$ cat src/rtl/motor_pkg.sv
// Shared types and constants for the motor sampling loop.
package motor_pkg;

    localparam int unsigned DATA_W_DEF = 16;

    // Sequencer state encoding.
    typedef enum logic [2:0] {
        ST_IDLE = 3'd0,
        ST_REQ  = 3'd1,
        ST_WAIT = 3'd2,
        ST_CALC = 3'd3,
        ST_OUT  = 3'd4
    } state_t;

    // Saturation limits of a DATA_W_DEF-wide two's-complement error.
    localparam logic [DATA_W_DEF-1:0] ERR_MAX_DEF = {1'b0, {(DATA_W_DEF-1){1'b1}}};
    localparam logic [DATA_W_DEF-1:0] ERR_MIN_DEF = {1'b1, {(DATA_W_DEF-1){1'b0}}};

endpackage

$ cat src/rtl/motor_err_sat.sv
// Combinational saturated subtract: err_c = clamp(target - pos).
module motor_err_sat
    import motor_pkg::*;
#(
    parameter int unsigned DATA_W = DATA_W_DEF
) (
    input  logic [DATA_W-1:0] target,
    input  logic [DATA_W-1:0] pos,
    output logic [DATA_W-1:0] err_c
);

    localparam logic [DATA_W-1:0] SAT_MAX = {1'b0, {(DATA_W-1){1'b1}}};
    localparam logic [DATA_W-1:0] SAT_MIN = {1'b1, {(DATA_W-1){1'b0}}};

    logic [DATA_W:0] diff;

    // One extra bit holds the exact difference; top two bits disagreeing means overflow.
    always_comb begin
        diff  = {target[DATA_W-1], target} - {pos[DATA_W-1], pos};
        err_c = diff[DATA_W-1:0];
        if (diff[DATA_W] != diff[DATA_W-1]) begin
            err_c = diff[DATA_W] ? SAT_MIN : SAT_MAX;
        end
    end

endmodule

$ cat src/rtl/motor_sample_sequencer.sv
// Trigger-driven ADC sampling and position-error hand-off to the PID stage.
// Build option: MOTOR_SAMPLE_AVG_EN averages two conversions per trigger.
module motor_sample_sequencer
    import motor_pkg::*;
#(
    parameter int unsigned DATA_W      = DATA_W_DEF,
    parameter int unsigned TIMEOUT_CYC = 5000,
    parameter int unsigned MISS_W      = 16
) (
    input  logic              clk_i,
    input  logic              rst_i,
    input  logic              motor_bias_vol_en_i,
    input  logic              motor_trigger_i,
    input  logic [DATA_W-1:0] motor_target_i,
    output logic              adc_conv_req_o,
    input  logic              adc_data_vld_i,
    input  logic [DATA_W-1:0] adc_data_i,
    output logic              err_vld_o,
    input  logic              err_rdy_i,
    output logic [DATA_W-1:0] err_data_o,
    output logic [DATA_W-1:0] err_pos_o,
    output logic              adc_timeout_o,
    output logic [MISS_W-1:0] miss_cnt_o,
    output logic              busy_o
);

    localparam int unsigned     CNT_W    = (TIMEOUT_CYC > 1) ? $clog2(TIMEOUT_CYC) : 1;
    localparam logic [CNT_W-1:0] CNT_LAST = CNT_W'(TIMEOUT_CYC - 1);

    state_t            state_q, state_d;
    logic              trig_d_q;
    logic [CNT_W-1:0]  cnt_q, cnt_d;
    logic [DATA_W-1:0] pos_q, pos_d;
    logic              req_q, req_d;
    logic              vld_q, vld_d;
    logic [DATA_W-1:0] err_q, err_d;
    logic [DATA_W-1:0] epos_q, epos_d;
    logic              tmo_q, tmo_d;
    logic [MISS_W-1:0] miss_q, miss_d;
    logic              busy_q, busy_d;
    logic              edge_c;
    logic [DATA_W-1:0] sat_c;
    logic [DATA_W-1:0] sample_c;

    assign edge_c = motor_trigger_i & ~trig_d_q;

    motor_err_sat #(.DATA_W(DATA_W)) u_err_sat (
        .target (motor_target_i),
        .pos    (pos_q),
        .err_c  (sat_c)
    );

`ifdef MOTOR_SAMPLE_AVG_EN
    logic            second_q, second_d;
    logic [DATA_W:0] avg_sum_c;

    // Floor average of the first and second samples via arithmetic shift.
    assign avg_sum_c = {pos_q[DATA_W-1], pos_q} + {adc_data_i[DATA_W-1], adc_data_i};
    assign sample_c  = avg_sum_c[DATA_W:1];
`else
    assign sample_c  = adc_data_i;
`endif

    // Next-state and registered-output computation.
    always_comb begin
        state_d  = state_q;
        cnt_d    = cnt_q;
        pos_d    = pos_q;
        req_d    = 1'b0;
        vld_d    = vld_q;
        err_d    = err_q;
        epos_d   = epos_q;
        tmo_d    = 1'b0;
        miss_d   = miss_q;
`ifdef MOTOR_SAMPLE_AVG_EN
        second_d = second_q;
`endif
        if (motor_bias_vol_en_i) begin
            state_d  = ST_IDLE;
            vld_d    = 1'b0;
`ifdef MOTOR_SAMPLE_AVG_EN
            second_d = 1'b0;
`endif
        end else begin
            if (edge_c && (state_q != ST_IDLE) && (miss_q != {MISS_W{1'b1}})) begin
                miss_d = miss_q + MISS_W'(1);
            end
            case (state_q)
                ST_IDLE: begin
                    if (edge_c) begin
                        state_d = ST_REQ;
                        req_d   = 1'b1;
                    end
                end
                ST_REQ: begin
                    cnt_d   = '0;
                    state_d = ST_WAIT;
                end
                ST_WAIT: begin
                    if (adc_data_vld_i) begin
`ifdef MOTOR_SAMPLE_AVG_EN
                        if (!second_q) begin
                            pos_d    = adc_data_i;
                            second_d = 1'b1;
                            state_d  = ST_REQ;
                            req_d    = 1'b1;
                        end else begin
                            pos_d    = sample_c;
                            second_d = 1'b0;
                            state_d  = ST_CALC;
                        end
`else
                        pos_d   = sample_c;
                        state_d = ST_CALC;
`endif
                    end else if (cnt_q == CNT_LAST) begin
                        tmo_d    = 1'b1;
                        state_d  = ST_IDLE;
`ifdef MOTOR_SAMPLE_AVG_EN
                        second_d = 1'b0;
`endif
                    end else begin
                        cnt_d = cnt_q + CNT_W'(1);
                    end
                end
                ST_CALC: begin
                    err_d   = sat_c;
                    epos_d  = pos_q;
                    vld_d   = 1'b1;
                    state_d = ST_OUT;
                end
                ST_OUT: begin
                    if (err_rdy_i) begin
                        vld_d   = 1'b0;
                        state_d = ST_IDLE;
                    end
                end
                default: begin
                    state_d = ST_IDLE;
                    vld_d   = 1'b0;
                end
            endcase
        end
        busy_d = (state_d != ST_IDLE);
    end

    // State and output registers with synchronous reset.
    always_ff @(posedge clk_i) begin
        if (rst_i) begin
            state_q  <= ST_IDLE;
            trig_d_q <= 1'b0;
            cnt_q    <= '0;
            pos_q    <= '0;
            req_q    <= 1'b0;
            vld_q    <= 1'b0;
            err_q    <= '0;
            epos_q   <= '0;
            tmo_q    <= 1'b0;
            miss_q   <= '0;
            busy_q   <= 1'b0;
`ifdef MOTOR_SAMPLE_AVG_EN
            second_q <= 1'b0;
`endif
        end else begin
            state_q  <= state_d;
            trig_d_q <= motor_trigger_i;
            cnt_q    <= cnt_d;
            pos_q    <= pos_d;
            req_q    <= req_d;
            vld_q    <= vld_d;
            err_q    <= err_d;
            epos_q   <= epos_d;
            tmo_q    <= tmo_d;
            miss_q   <= miss_d;
            busy_q   <= busy_d;
`ifdef MOTOR_SAMPLE_AVG_EN
            second_q <= second_d;
`endif
        end
    end

    assign adc_conv_req_o = req_q;
    assign err_vld_o      = vld_q;
    assign err_data_o     = err_q;
    assign err_pos_o      = epos_q;
    assign adc_timeout_o  = tmo_q;
    assign miss_cnt_o     = miss_q;
    assign busy_o         = busy_q;

endmodule
$ cat config.mk
export PLATFORM = asap7
export DESIGN_NAME = motor_sample_sequencer
export DESIGN_NICKNAME = d
export VERILOG_FILES = /design/src/rtl/motor_pkg.sv /design/src/rtl/motor_err_sat.sv /design/src/rtl/motor_sample_sequencer.sv
export SDC_FILE = /design/constraint.sdc
export NUM_CORES = 1
export LEC_CHECK = 0
export ABC_AREA = 1
export ABC_CLOCK_PERIOD_IN_PS = 355
export BUFFER_PORTS_ARGS = -buffer_cell BUFx2_ASAP7_75t_R
export CORE_AREA = 2 2 17.1 17.3
export CORNER = BC
export DETAILED_ROUTE_END_ITERATION = 10
export DIE_AREA = 0 0 19.1 19.3
export GPL_ROUTABILITY_DRIVEN = 0
export SLEW_MARGIN = 15
export SYNTH_ARGS = -nofsm -noshare
export SYNTH_HDL_FRONTEND = slang
export SYNTH_HIERARCHICAL = 1
export SYNTH_MINIMUM_KEEP_SIZE = 0
export SYNTH_SLANG_ARGS = --single-unit
$ cat constraint.sdc
# times in ps, capacitances in fF
create_clock -name clk_i -period 355 [get_ports clk_i]
set_clock_uncertainty 10 [all_clocks]
set_input_delay 71 -clock clk_i [delete_from_list [all_inputs] [get_ports clk_i]]
set_output_delay 71 -clock clk_i [all_outputs]
set_load 10 [all_outputs]
==> impl.org, run 1 <==
** Min path
- Counting instances, the worst hold path has a depth of 2.
- The path class of the tightest hold or removal check is input pin to flip-flop.
- Worst min-delay path endpoint :: trig_d_q
- In this run the most critical hold path is launched from motor_trigger_i.

** Logic synthesis
- After technology mapping, the gate count stands at 673.
- Sorting the synthesized cells by area gives the leading types as DFFHQNx1_ASAP7_75t_R (32%), NAND2x1_ASAP7_75t_R (14%), INVx1_ASAP7_75t_R (7.9%).
- The Yosys step of the flow raised 33 warnings.
- For this run, the register share of the synthesized area comes to 31.7%.
- The most used flip-flop cell after synthesis is DFFHQNx1_ASAP7_75t_R.
- Counting instances in the post-synthesis netlist gives the leading cell types as INVx1_ASAP7_75t_R (142), NAND2x1_ASAP7_75t_R (124), DFFHQNx1_ASAP7_75t_R (85).
- DFFHQNx1_ASAP7_75t_R takes more of the synthesized area than any other cell.
- Nets in the synthesized netlist :: 713
- Yosys reg bits :: 85
- After synthesis, the share of flip-flops with an asynchronous set or reset is 0%.
- After synthesis, the largest area contributor takes up 31.7% of total cell area.
- Count leader, synth :: INVx1_ASAP7_75t_R
- After synthesis, the netlist uses 33 different library cells.
- Summing every instance area after synthesis gives 78.2 um^2.
- Syn_area_per_cell :: 0.116 um^2

** Routing
- Drt via density :: 5.96
- Wirelength, routed :: 1.52 mm
- The final route contains 5,266 vias.
- Count of unresolved DRC violations after routing :: 0
- The first routing iteration left 59 violations.
- The detail route stage leaves a number of antenna-violating nets equal to 0.
- First-pass iteration count of the detailed router :: 4
- Dividing the detail-routed wire length by the instance count gives 1.72 um.

** Floorplanning
- The die is 19.3 um tall.
- The initialized floorplan defines 56 standard-cell rows.
- Die Footprint :: 369 um^2
- Core area :: 227 um^2
- Starting density of the core :: 34.4%
- In this run the count of I/O pins placed on the die edge is 90.
- X dimension of the die :: 19.1 um

** STA
- Maximum clock rate :: 3160 MHz
- Setup repair after global routing left no endpoint under its margin.
- Final setup violating endpoints :: 0
- Headroom to the max-slew limit :: 66.5%
- After layout, the worst path uses 89.1% of the clock period.
- Worst hold slack :: 24.9 ps
- The count of final max-slew check failures was 0.
- Clock period minus final worst setup slack :: 316 ps
- Hold violation count in the final report :: 0
- At the pin with the least slew margin, the transition time is 107 ps.

** GRT
- First-pass GRT wire length :: 2.42 mm
- Total global-route track usage :: 5.11%
- The total overflow left after global routing is 0.
- The via count of the first global-routing pass came to 4,956.
- Maximum number of pins on one net before global-route repair :: 60

** Critical path
- Max incr delay on CP :: 44 ps
- R2r endpoint :: err_data_o[13]
- Worst endpoint required time :: 385 ps
- Walking the worst path, the cells encountered are INVx1 -> XOR2x2 -> NOR2x2 -> NAND2x1 -> NOR2x1 -> OA21x2 -> OAI21x1 -> AOI21x1 -> OAI21x1 -> FAx1 -> NOR2x1 -> INVx2 -> OAI21x1 -> OAI21x1 -> OA211x2.
- Arrival @ worst endpoint :: 347 ps
- Cell type with the highest occurrence count on the critical path :: OAI21x1_ASAP7_75t_R
- For the worst flop-to-flop path, the logic depth is 15.
- R2R Setup Slk :: 39 ps
- Critical path's slowest cell :: FAx1_ASAP7_75t_R
- Launching point of the worst reg2reg path :: pos_q[6]
- Critical Path End Type :: flip-flop
- Of all nets on the critical path, the largest fanout is 13.
- Kind of critical path :: flip-flop to flip-flop
- STA classifies the critical path startpoint as a flip-flop.

** Cells and area
- Final net count :: 807
- Registers take 24.8 um^2.
- Counting the fill cells in the layout gives 1,193.
- The repair_antennas step left the layout with diodes totalling 0.
- Post-synthesis to final-layout area growth :: 14.5%
- Fraction of final layout cells sized beyond drive strength 1 :: 34.0%
- Once layout is done, the placed cells without fillers occupy 89.5 um^2.
- In the final layout, the multi-input gates occupy 44.7 um^2.

** Power and ir drop
- For this design the static power due to leakage is 57.7 nW.
- Power spread over the standard cell area amounts to 7910 nW/um^2.
- Maximum resistive drop on vdd :: 2.88 mV

** CTS
- Clock latency on the worst-skew pair, taken at its later pin, is 49 ps.
- Clock edge transition at the registers on the reported setup and hold paths :: 19 ps
- Post-cts repair resize count :: 0
- Clock tree from TritonCTS :: built
- H-tree Lvls :: 3
- The longest clock path from root to sink contains 2 buffers.
- Buffers added to address setup during post-CTS repair amount to 0.
- Clock Tree Root :: BUFx4_ASAP7_75t_R
- CTS buffer count :: 9
- Hold repair after CTS inserted 0 buffers.
- The clock net in this run drives a total of 85 sinks.

** Placement
- Detailed placer's ending HPWL :: 1.21 mm
- Count of buffers from port buffering :: 89
- Placed standard-cell area :: 87.7 um^2

** Run
- Max-cap violations in this run came to 0.

** Outcome
- Outcome :: complete, no violations
per-stage QoR:
stage          worst slack, ps  setup TNS [ps]  util, %  power (mW)  std cells
4_1_cts                   36.5               0     39.4       0.716        883
2_1_floorplan             4.25               0        -       0.451        673
3_5_place_dp            -0.724          -0.724     38.6       0.475        868
5_1_grt                   23.5               0     39.4       0.729        883
3_3_place_gp              3.75               0     38.6       0.474        868
6_report                  38.8               0     39.4       0.709        883
cells by family (layout without fill, tap and decap cells):
family,Yosys count,after routing,synth area share (%)
xor gates and xnor gates,36,36,7.42
buffers and inverters,173,271,11.2
and+or+nand+nor,219,219,26.2
adders and majority gates,5,5,1.03
AOI/OAI and AO/OA,155,155,22.4
DFF,85,85,31.7
worst max path at each step:
stage | slack (ps) | from | to
2_1_floorplan | 4 | motor_target_i[4] | err_data_o[10]
3_5_place_dp | -0.7 | motor_target_i[6] | err_data_o[13]
5_1_grt | 23 | pos_q[6] | err_data_o[13]
6_report | 39 | pos_q[6] | err_data_o[13]
4_1_cts | 36 | pos_q[6] | err_data_o[13]
3_3_place_gp | 4 | motor_target_i[3] | err_data_o[14]
flip-flops by register name, indices dropped and copies added (netlist names):
| name | flops |
|---|---|
| cnt_q | 13 |
| state_q | 3 |
| err_data_o | 16 |
| adc_timeout_o | 1 |
| busy_o | 1 |
| trig_d_q | 1 |
| pos_q | 16 |
| adc_conv_req_o | 1 |
| err_pos_o | 16 |
| miss_cnt_o | 16 |
| err_vld_o | 1 |
layout by cell type (no fill, tap or decap), types with 2 or more instances in the layout:
master / instances
NAND2x1_ASAP7_75t_R: 123
OAI21x1_ASAP7_75t_R: 35
NOR3x1_ASAP7_75t_R: 4
NAND2x2_ASAP7_75t_R: 3
AO21x1_ASAP7_75t_R: 13
XNOR2x2_ASAP7_75t_R: 8
INVx1_ASAP7_75t_R: 141
INVx3_ASAP7_75t_R: 2
NAND3x1_ASAP7_75t_R: 2
OR2x2_ASAP7_75t_R: 2
AND3x1_ASAP7_75t_R: 13
XOR2x2_ASAP7_75t_R: 26
AOI21x1_ASAP7_75t_R: 42
FAx1_ASAP7_75t_R: 2
OA211x2_ASAP7_75t_R: 48
MAJx2_ASAP7_75t_R: 3
DFFHQNx1_ASAP7_75t_R: 85
BUFx6f_ASAP7_75t_R: 4
OA21x2_ASAP7_75t_R: 12
BUFx4_ASAP7_75t_R: 9
AND2x2_ASAP7_75t_R: 16
INVx2_ASAP7_75t_R: 7
AO21x2_ASAP7_75t_R: 3
NOR2x2_ASAP7_75t_R: 9
BUFx4f_ASAP7_75t_R: 3
BUFx2_ASAP7_75t_R: 89
NOR2x1_ASAP7_75t_R: 44
BUFx3_ASAP7_75t_R: 15
cell type report:
class,instances,area share [%]
inverter,148,7.34
multi-input combinational,415,49.9
clock buffer,13,1.91
sequential,85,27.7
tap,112,3.65
clock inverter,2,0.163
timing repair buffer,108,9.36
worst max-delay path: cells and delay by family (launching register included):
kind / cells / cell delay, ps
xor+xnor: 1 / 32
buf+inv: 2 / 39
flops: 1 / 36
simple gates: 4 / 51
fa+ha+maj: 1 / 44
compound gates: 7 / 94
layer usage:
layer | routed length, um | part of all wire [%] | vias up | track usage (%)
M1 | - | - | 2260 | -
M2 | 633 | 42 | 2768 | 11.1
M3 | 698 | 46 | 181 | 9.83
M4 | 112 | 7.4 | 57 | 2.16
M5 | 76 | 5.0 | 0 | 1.89
M6 | 0 | 0 | 0 | 0
M7 | 0 | 0 | - | 0
power breakdown:
group / leakage, nW / internal, mW / switching [mW] / total, mW
Clock: 1.50 / 0.121 / 0.128 / 0.249
Combinational: 42.2 / 0.0453 / 0.0533 / 0.0986
Sequential: 14.0 / 0.360 / 0.000665 / 0.361
Total: 57.7 / 0.527 / 0.182 / 0.709
No activity file was read; power rests on OpenSTA's default activity.
==> run 2, diff against run 1 <==
Settings changed: CORE_AREA 2 2 17.1 17.3 to 2 2 14.3 14.5, DIE_AREA 0 0 19.1 19.3 to 0 0 16.3 16.5, PLACE_DENSITY from default to 0.78.
==> run 2 against run 1 <==
  * Non-clock buffer count down 4
  * Design area decreased by 0.70%
  * Routed wire length decreased by 3.9%
  * Clock power rose by 18%
  * Die area is 27% lower
  * Total power grew 6.0%
  * First-iteration DRC count rose to 2.6 times the previous value
  * Sequential power about the same
  * Utilization up 21 points
  * Sequential share of layout area up 0.20 points
  * Register-to-register slack worse by 6 ps
  * Critical endpoint unchanged
  * Highest routed layer unchanged
==> impl.org, run 2 (synthesis results as in run 1) <==
** Critical path
- Sequence of cells on the critical path :: INVx1 -> XOR2x2 -> NOR2x2 -> NAND2x1 -> NOR2x1 -> OA21x2 -> OAI21x1 -> AOI21x1 -> OAI21x1 -> FAx1 -> NOR2x1 -> INVx2 -> OAI21x1 -> OAI21x1 -> OA211x2 (unchanged)
- The reg2reg setup slack was 32 ps (was 39 ps).
- The required arrival time at the worst endpoint came to 389 ps (was 385 ps).
- The start point of the critical path is pos_q[6] (unchanged).
- The type of element capturing the critical path is a flip-flop (unchanged).
- R2r endpoint :: err_data_o[13] (unchanged)
- Launching point of the worst reg2reg path :: pos_q[6] (unchanged)
- Cells on worst reg2reg path :: 15 (unchanged)
- The sort of element at the start of the critical path is a flip-flop (unchanged).
- The critical path arrival is 356 ps (was 347 ps).
- The cell type of the slowest stage on the worst timing path was FAx1_ASAP7_75t_R (unchanged).
- The maximum net fanout on the critical path was 13 (unchanged).
- Kind of critical path :: flip-flop to flip-flop (unchanged)
- The most used cell along the critical path is OAI21x1_ASAP7_75t_R (unchanged).
- The delay contributed by the slowest stage of the critical path was 45 ps (was 44 ps).
- Destination of the critical timing path :: err_data_o[13] (unchanged)

** Routing
- Wirelength, routed :: 1.46 mm (was 1.52 mm)
- The average wire per cell in the routed design is 1.70 um (was 1.72 um).
- Drt via density :: 6.21 (was 5.96)
- The number of DRC violations after detailed routing is 0 (unchanged).
- Vias :: 5,331 (was 5,266)
- Number of DRC markers in iteration 0 :: 155 (was 59)
- The number of nets still failing antenna checks after routing is 0 (unchanged).
- The first-pass detailed-route iteration total is 3 (was 4).

** Floorplanning
- The number of rows created at floorplan came to 45 (was 56).
- Core area :: 148 um^2 (was 227 um^2)
- The initial cell density of the core came to 52.7% (was 34.4%).
- The area of the die was 269 um^2 (was 369 um^2).
- The I/O pin total is 90 (unchanged).
- The floorplan die height was 16.5 um (was 19.3 um).
- The overall die width was 16.3 um (was 19.1 um).

** Outcome
- Outcome :: complete, no violations (unchanged)

** GRT
- Via count of the first global-routing pass :: 5,176 (was 4,956)
- The first-pass GRT wire length is 2.39 mm (was 2.42 mm).
- Total global-route track usage :: 6.78% (was 5.11%)
- Maximum number of pins on one net before global-route repair :: 45 (was 60)
- Total global routing overflow :: 0 (unchanged)

** CTS
- The clock latency on the worst-skew pair was 49 ps (about the same).
- The CTS tree is built (unchanged).
- Post CTS Setup Buffer Count :: 0 (unchanged)
- Maximum clock path buffer count :: 2 (unchanged)
- H-tree Lvls :: 3 (unchanged)
- The number of CTS-inserted buffers came to 9 (unchanged).
- Clock Tree Root :: BUFx4_ASAP7_75t_R (unchanged)
- Number of hold buffers added after CTS :: 0 (unchanged)
- Clock edge transition at the registers on the reported setup and hold paths :: 21 ps (was 19 ps)
- Post-cts repair resize count :: 0 (unchanged)
- Number of clock sinks seen by CTS :: 85 (unchanged)

** Placement
- Detailed placer's ending HPWL :: 1.20 mm (was 1.21 mm)
- Count of buffers from port buffering :: 89 (unchanged)

** Cells and area
- Top library cells by usage in the layout, fill and taps aside :: INVx1_ASAP7_75t_R (141), NAND2x1_ASAP7_75t_R (123), BUFx2_ASAP7_75t_R (89) (unchanged)
- The layout cell share with drive strength beyond 1 was 33.7% (was 34.0%).
- The count of nets after finishing was 803 (was 807).
- The number of inserted filler cells in the final layout was 821 (was 1,193).
- The end-of-flow core utilization was 60.0% (was 39.4%).
- The antenna cell count is 0 (unchanged).
- The commonest non-fill, non-tap cell in the layout is INVx1_ASAP7_75t_R (unchanged).
- Post-synthesis to final-layout area growth :: 13.7% (was 14.5%)

** STA
- Number of max-slew violations in the final report :: 0 (unchanged)
- The top achievable clock speed is 3100 MHz (was 3160 MHz).
- Headroom to the max-slew limit :: 66.6% (was 66.5%)
- The count of endpoints failing hold in the final timing report was 0 (unchanged).
- Clock period minus final worst setup slack :: 323 ps (was 316 ps)
- RSZ-0062 raised after global routing :: false (unchanged)
- Transition at the pin with the smallest max-transition slack :: 107 ps (about the same)
- Final Cycle Share :: 90.9% (was 89.1%)
- The number of setup violations in the final report was 0 (unchanged).

** Power and ir drop
- The largest voltage drop on the vdd net is 2.55 mV (was 2.88 mV).
- The cell leakage power was 57.9 nW (was 57.7 nW).
- Overall power of the completed layout :: 0.751 mW (was 0.709 mW)
- The power density over cell area came to 8440 nW/um^2 (was 7910 nW/um^2).

** Run
- The number of max-cap violations is 0 (unchanged).

** Min path
- Worst hold-check path type :: input pin to flip-flop (unchanged)
## run 2: layout make-up
class / count / area, um^2 / area share, %
clock buffer: 14 / 2.14 / 2.41
tap: 90 / 2.62 / 2.95
sequential: 85 / 24.8 / 27.9
timing repair buffer: 104 / 7.92 / 8.90
clock inverter: 2 / 0.190 / 0.213
multi-input combinational: 415 / 44.7 / 50.2
inverter: 148 / 6.58 / 7.40
## run 2: worst min path at each step
stage / from / to / slack [ps] / cells after the start
floorplan: miss_cnt_o[14] / miss_cnt_o[14] / 25 / 1
global placement: miss_cnt_o[14] / miss_cnt_o[14] / 26 / 1
detailed placement: miss_cnt_o[14] / miss_cnt_o[14] / 27 / 1
CTS: motor_trigger_i / trig_d_q / 23 / 2
global route: motor_trigger_i / trig_d_q / 21 / 2
finish: motor_trigger_i / trig_d_q / 25 / 2
## run 2: routing by layer
layer / GRT usage [%] / wire [um] / vias to the layer above / part of all wire (%)
M1: - / - / 2252 / -
M5: 2.52 / 67 / 0 / 4.6
M6: 0 / 0 / 0 / 0
M2: 13.7 / 542 / 2817 / 37
M3: 14.2 / 732 / 208 / 50
M7: 0 / 0 / - / 0
M4: 2.47 / 119 / 54 / 8.1
## run 2: critical path, delay by kind of cell (launching register included)
| kind | cells | cell delay, ps |
|---|---|---|
| xor+xnor | 1 | 32 |
| buf+inv | 2 | 41 |
| compound gates | 7 | 98 |
| simple gates | 4 | 52 |
| flops | 1 | 37 |
| fa+ha+maj | 1 | 45 |
## run 2: stage by stage
stage          setup WS (ps)  area (um^2)  setup TNS (ps)  cells  hold WS (ps)
2_1_floorplan           4.25         78.2               0    673          25.2
3_3_place_gp            2.86         86.6               0    842          26.2
3_5_place_dp           -4.77         86.6           -9.83    842          26.9
4_1_cts                 33.5         88.9               0    858          22.7
5_1_grt                 19.1         88.9               0    858          21.2
6_report                32.5         88.9               0    858          25.0
## run 2: power by group
part,internal (mW),switching (mW),total (mW),leakage [nW]
logic,0.0435,0.0526,0.0961,41.8
registers,0.360,0.000692,0.361,14.0
clock network,0.160,0.135,0.294,2.01
total,0.563,0.188,0.751,57.9
==> run 3, diff against run 2 <==
Settings changed: ABC_CLOCK_PERIOD_IN_PS 355 to 301, CORE_AREA 2 2 14.3 14.5 to 2 2 14.1 14.3, DIE_AREA 0 0 16.3 16.5 to 0 0 16.1 16.3, PLACE_DENSITY 0.78 to 0.77, SKIP_LAST_GASP from default to 1.
Clock period 355 ps to 301 ps, I/O delays scaled along.
==> run 3 against run 2 <==
  * The run now ends with negative setup slack unresolved
  * Cell count up 4.5%
  * Design area up 4.6%
  * Via count up 3.8%
  * Routed wire length up 1.6%
  * Sequential share of layout area down 1.2 points
  * Global-route usage up 0.20 points
  * Worst setup slack worse by 45 ps
  * Critical endpoint unchanged
  * Utilization up 5.0 points
  * Critical path depth up 1
==> impl.org, run 3 (synthesis results as in run 1) <==
** Critical path
- Cells on worst reg2reg path :: 16 (was 15)
- The sort of element at the start of the critical path was a flip-flop (unchanged).
- The maximum net fanout on the critical path was 7 (was 13).
- The required arrival time at the worst endpoint was 332 ps (was 389 ps).
- R2r endpoint :: err_data_o[13] (unchanged)
- The reg2reg setup slack was -12 ps (was 32 ps).
- Critical Path End Type :: flip-flop (unchanged)
- The critical path class is flip-flop to flip-flop (unchanged).
- Arrival @ worst endpoint :: 345 ps (was 356 ps)
- Launching point of the worst reg2reg path :: pos_q[5] (was pos_q[6])

** Routing
- The total routed wirelength was 1.49 mm (was 1.46 mm).
- First-pass iteration count of the detailed router :: 4 (was 3)
- Max layer used :: M5 (unchanged)
- The total length of routed M4 wires came to 106 um (was 119 um).
- Post-DR wirelength/cell :: 1.66 um (was 1.70 um)
- Drt via density :: 6.17 (was 6.21)
- The number of nets still failing antenna checks after routing was 0 (unchanged).
- Count of unresolved DRC violations after routing :: 0 (unchanged)
- The wire length on M3 is 753 um (was 732 um).
- M2 layer wirelength in the final routing :: 557 um (was 542 um)
- Vias :: 5,534 (was 5,331)
- Number of DRC markers in iteration 0 :: 93 (was 155)

** Floorplanning
- Starting density of the core :: 54.6% (was 52.7%)
- X dimension of the die :: 16.1 um (was 16.3 um)
- The I/O pin total is 90 (unchanged).
- Core area :: 143 um^2 (was 148 um^2)
- The number of rows created at floorplan came to 44 (was 45).
- The area of the die is 262 um^2 (was 269 um^2).
- Height of the die :: 16.3 um (was 16.5 um)

** STA
- The post-layout worst setup margin is -12.5 ps (was 32.5 ps).
- RSZ-0062 raised after global routing :: true (was false)
- The number of setup violations in the final report came to 15 (was 0).
- Hold violation count in the final report :: 0 (unchanged)
- The clock period minus final worst setup slack came to 313 ps (was 323 ps).
- Headroom to the max-slew limit :: 58.5% (was 66.6%)
- Transition at the pin with the smallest max-transition slack :: 133 ps (was 107 ps)
- Maximum clock rate :: 3190 MHz (was 3100 MHz)
- The count of final max-slew check failures is 0 (unchanged).
- The post-route worst hold slack came to 14.0 ps (was 25.0 ps).
- The part of the cycle the worst path needs is 104% (was 90.9%).

** Outcome
- Outcome :: finished, violations left (was complete, no violations)
- Failing checks :: negative setup slack

** Cells and area
- The antenna cell count came to 0 (unchanged).
- Post-synthesis to final-layout area growth :: 18.9% (was 13.7%)
- Most common cell after layout, fill and taps aside :: INVx1_ASAP7_75t_R (unchanged)
- Top library cells by usage in the layout, fill and taps aside :: INVx1_ASAP7_75t_R (136), NAND2x1_ASAP7_75t_R (122), BUFx2_ASAP7_75t_R (91) (was INVx1_ASAP7_75t_R (141), NAND2x1_ASAP7_75t_R (123), BUFx2_ASAP7_75t_R (89))
- The count of nets after finishing came to 845 (was 803).
- Fraction of final layout cells sized beyond drive strength 1 :: 37.9% (was 33.7%)

** Min path
- The number of cells traversed by the worst hold path is 2 (unchanged).
- The destination of the worst hold path is trig_d_q (unchanged).
- Worst hold-check path type :: input pin to flip-flop (unchanged)
- Startpoint of the worst hold path :: motor_trigger_i (unchanged)

** CTS
- H-tree Lvls :: 3 (unchanged)
- Clock tree from TritonCTS :: built (unchanged)
- The post-CTS clock slew at the launch and capture registers of the worst setup and hold paths came to 19 ps (was 21 ps).
- The CTS root buffer is BUFx4_ASAP7_75t_R (unchanged).
- The number of hold buffers added after cts came to 0 (unchanged).
- The number of CTS-inserted buffers was 9 (unchanged).
- The clock latency on the worst-skew pair is 49 ps (about the same).
- Number of clock sinks seen by CTS :: 85 (unchanged)
- The buffer depth of the longest clock path came to 2 (unchanged).

** GRT
- Via count of the first global-routing pass :: 5,392 (was 5,176)
- The largest net degree at the start of global routing was 65 (was 45).
- The first-pass GRT wire length came to 2.44 mm (was 2.39 mm).
- The total routing usage reported by global routing is 6.98% (was 6.78%).
- Total global routing overflow :: 0 (unchanged)

** Power and ir drop
- The sequential share of power came to 46.1% (was 48.0%).
- Portion of total power attributed to the clock network :: 40.1% (was 39.2%)
- Internal power summed over all cells :: 0.706 mW (was 0.563 mW)
- Leakage power total :: 61.9 nW (was 57.9 nW)
- The total power of the final layout was 0.924 mW (was 0.751 mW).
- Switching power total :: 0.218 mW (was 0.188 mW)
- Total power per unit cell area :: 9940 nW/um^2 (was 8440 nW/um^2)
- Maximum resistive drop on vdd :: 3.65 mV (was 2.55 mV)
- The switching power as a share of total power was 23.6% (was 25.0%).
- The combinational power share is 13.8% (was 12.8%).

** Placement
- The number of port buffers came to 89 (unchanged).
- The half-perimeter wire length after detailed placement came to 1.18 mm (was 1.20 mm).

** Run
- Number of max-cap violations :: 0 (unchanged)
==> run 3: cell count changes in the layout (fill, tap and decap cells not counted), moves of 2 or more <==
| cell | change |
|---|---|
| BUFx4f_ASAP7_75t_R | -2 |
| BUFx2_ASAP7_75t_R | +2 |
| BUFx3_ASAP7_75t_R | +40 |
| INVx2_ASAP7_75t_R | +4 |
| INVx1_ASAP7_75t_R | -5 |
==> run 3: worst max path at each step <==
stage | depth (start not counted) | slack, ps | end | startpoint
6_report | 16 | -12 | err_data_o[13] | pos_q[5]
2_1_floorplan | 14 | -29 | err_data_o[1] | motor_target_i[6]
3_5_place_dp | 15 | -44 | err_data_o[13] | motor_target_i[4]
5_1_grt | 16 | -26 | err_data_o[14] | pos_q[6]
3_3_place_gp | 15 | -34 | err_data_o[13] | motor_target_i[4]
4_1_cts | 16 | -11 | err_data_o[13] | pos_q[5]
==> run 3: power by group through the flow <==
stage | clock [mW] | combinational [mW] | sequential [mW]
floorplan | 0 | 0.0906 | 0.442
global placement | 0 | 0.123 | 0.443
detailed placement | 0 | 0.124 | 0.443
CTS | 0.374 | 0.128 | 0.426
global route | 0.386 | 0.133 | 0.425
finish | 0.371 | 0.128 | 0.426
==> run 3: what timing repair did <==
item / 4_1_cts / 5_1_grt
cloned: 1 / 0
resized for setup: 5 / 3
setup buffers: 2 / 1
hold endpoints to repair: 0 / 0
setup endpoints to repair: 15 / 15
pin swaps: 1 / 9
==> run 3: layout make-up <==
cell class | instances | area [um^2]
well taps | 88 | 2.57
repair buffers | 145 | 11.6
flip-flops and latches | 85 | 24.8
repair inverters | 1 | 0.0583
inverters | 148 | 6.68
clock buffers | 15 | 2.49
multi-input cells | 415 | 44.8
fillers | 774 | 50.1
==> run 3: per-stage QoR <==
stage / utilization, % / setup slack (ps) / setup TNS [ps] / instances / instance area, um^2
global placement: 62.9 / -33.8 / -432 / 878 / 90.0
CTS: 64.9 / -11.1 / -80.1 / 896 / 92.9
detailed placement: 62.9 / -43.6 / -573 / 878 / 90.0
global route: 65.0 / -25.9 / -321 / 897 / 93.0
finish: 65.0 / -12.5 / -125 / 897 / 93.0
floorplan: - / -28.6 / -310 / 673 / 78.4
==> run 3: worst max-delay path: stages (launching register included) <==
cell	delay, ps
DFFHQNx1_ASAP7_75t_R	39
INVx2_ASAP7_75t_R	10
XOR2x2_ASAP7_75t_R	29
NOR2x2_ASAP7_75t_R	12
AOI21x1_ASAP7_75t_R	14
INVx1_ASAP7_75t_R	8
OA21x2_ASAP7_75t_R	18
OAI21x1_ASAP7_75t_R	9
AOI21x1_ASAP7_75t_R	10
OAI21x1_ASAP7_75t_R	15
FAx1_ASAP7_75t_R	42
BUFx3_ASAP7_75t_R	20
NOR2x2_ASAP7_75t_R	12
INVx3_ASAP7_75t_R	15
OAI21x1_ASAP7_75t_R	11
OAI21x1_ASAP7_75t_R	9
OA211x2_ASAP7_75t_R	19
==> run 3: per-layer routing <==
metal / up-vias / track usage [%]
M1: 2337 / -
M2: 2924 / 14.2
M3: 216 / 14.7
M4: 57 / 2.20
M5: 0 / 2.71
M6: 0 / 0
M7: - / 0
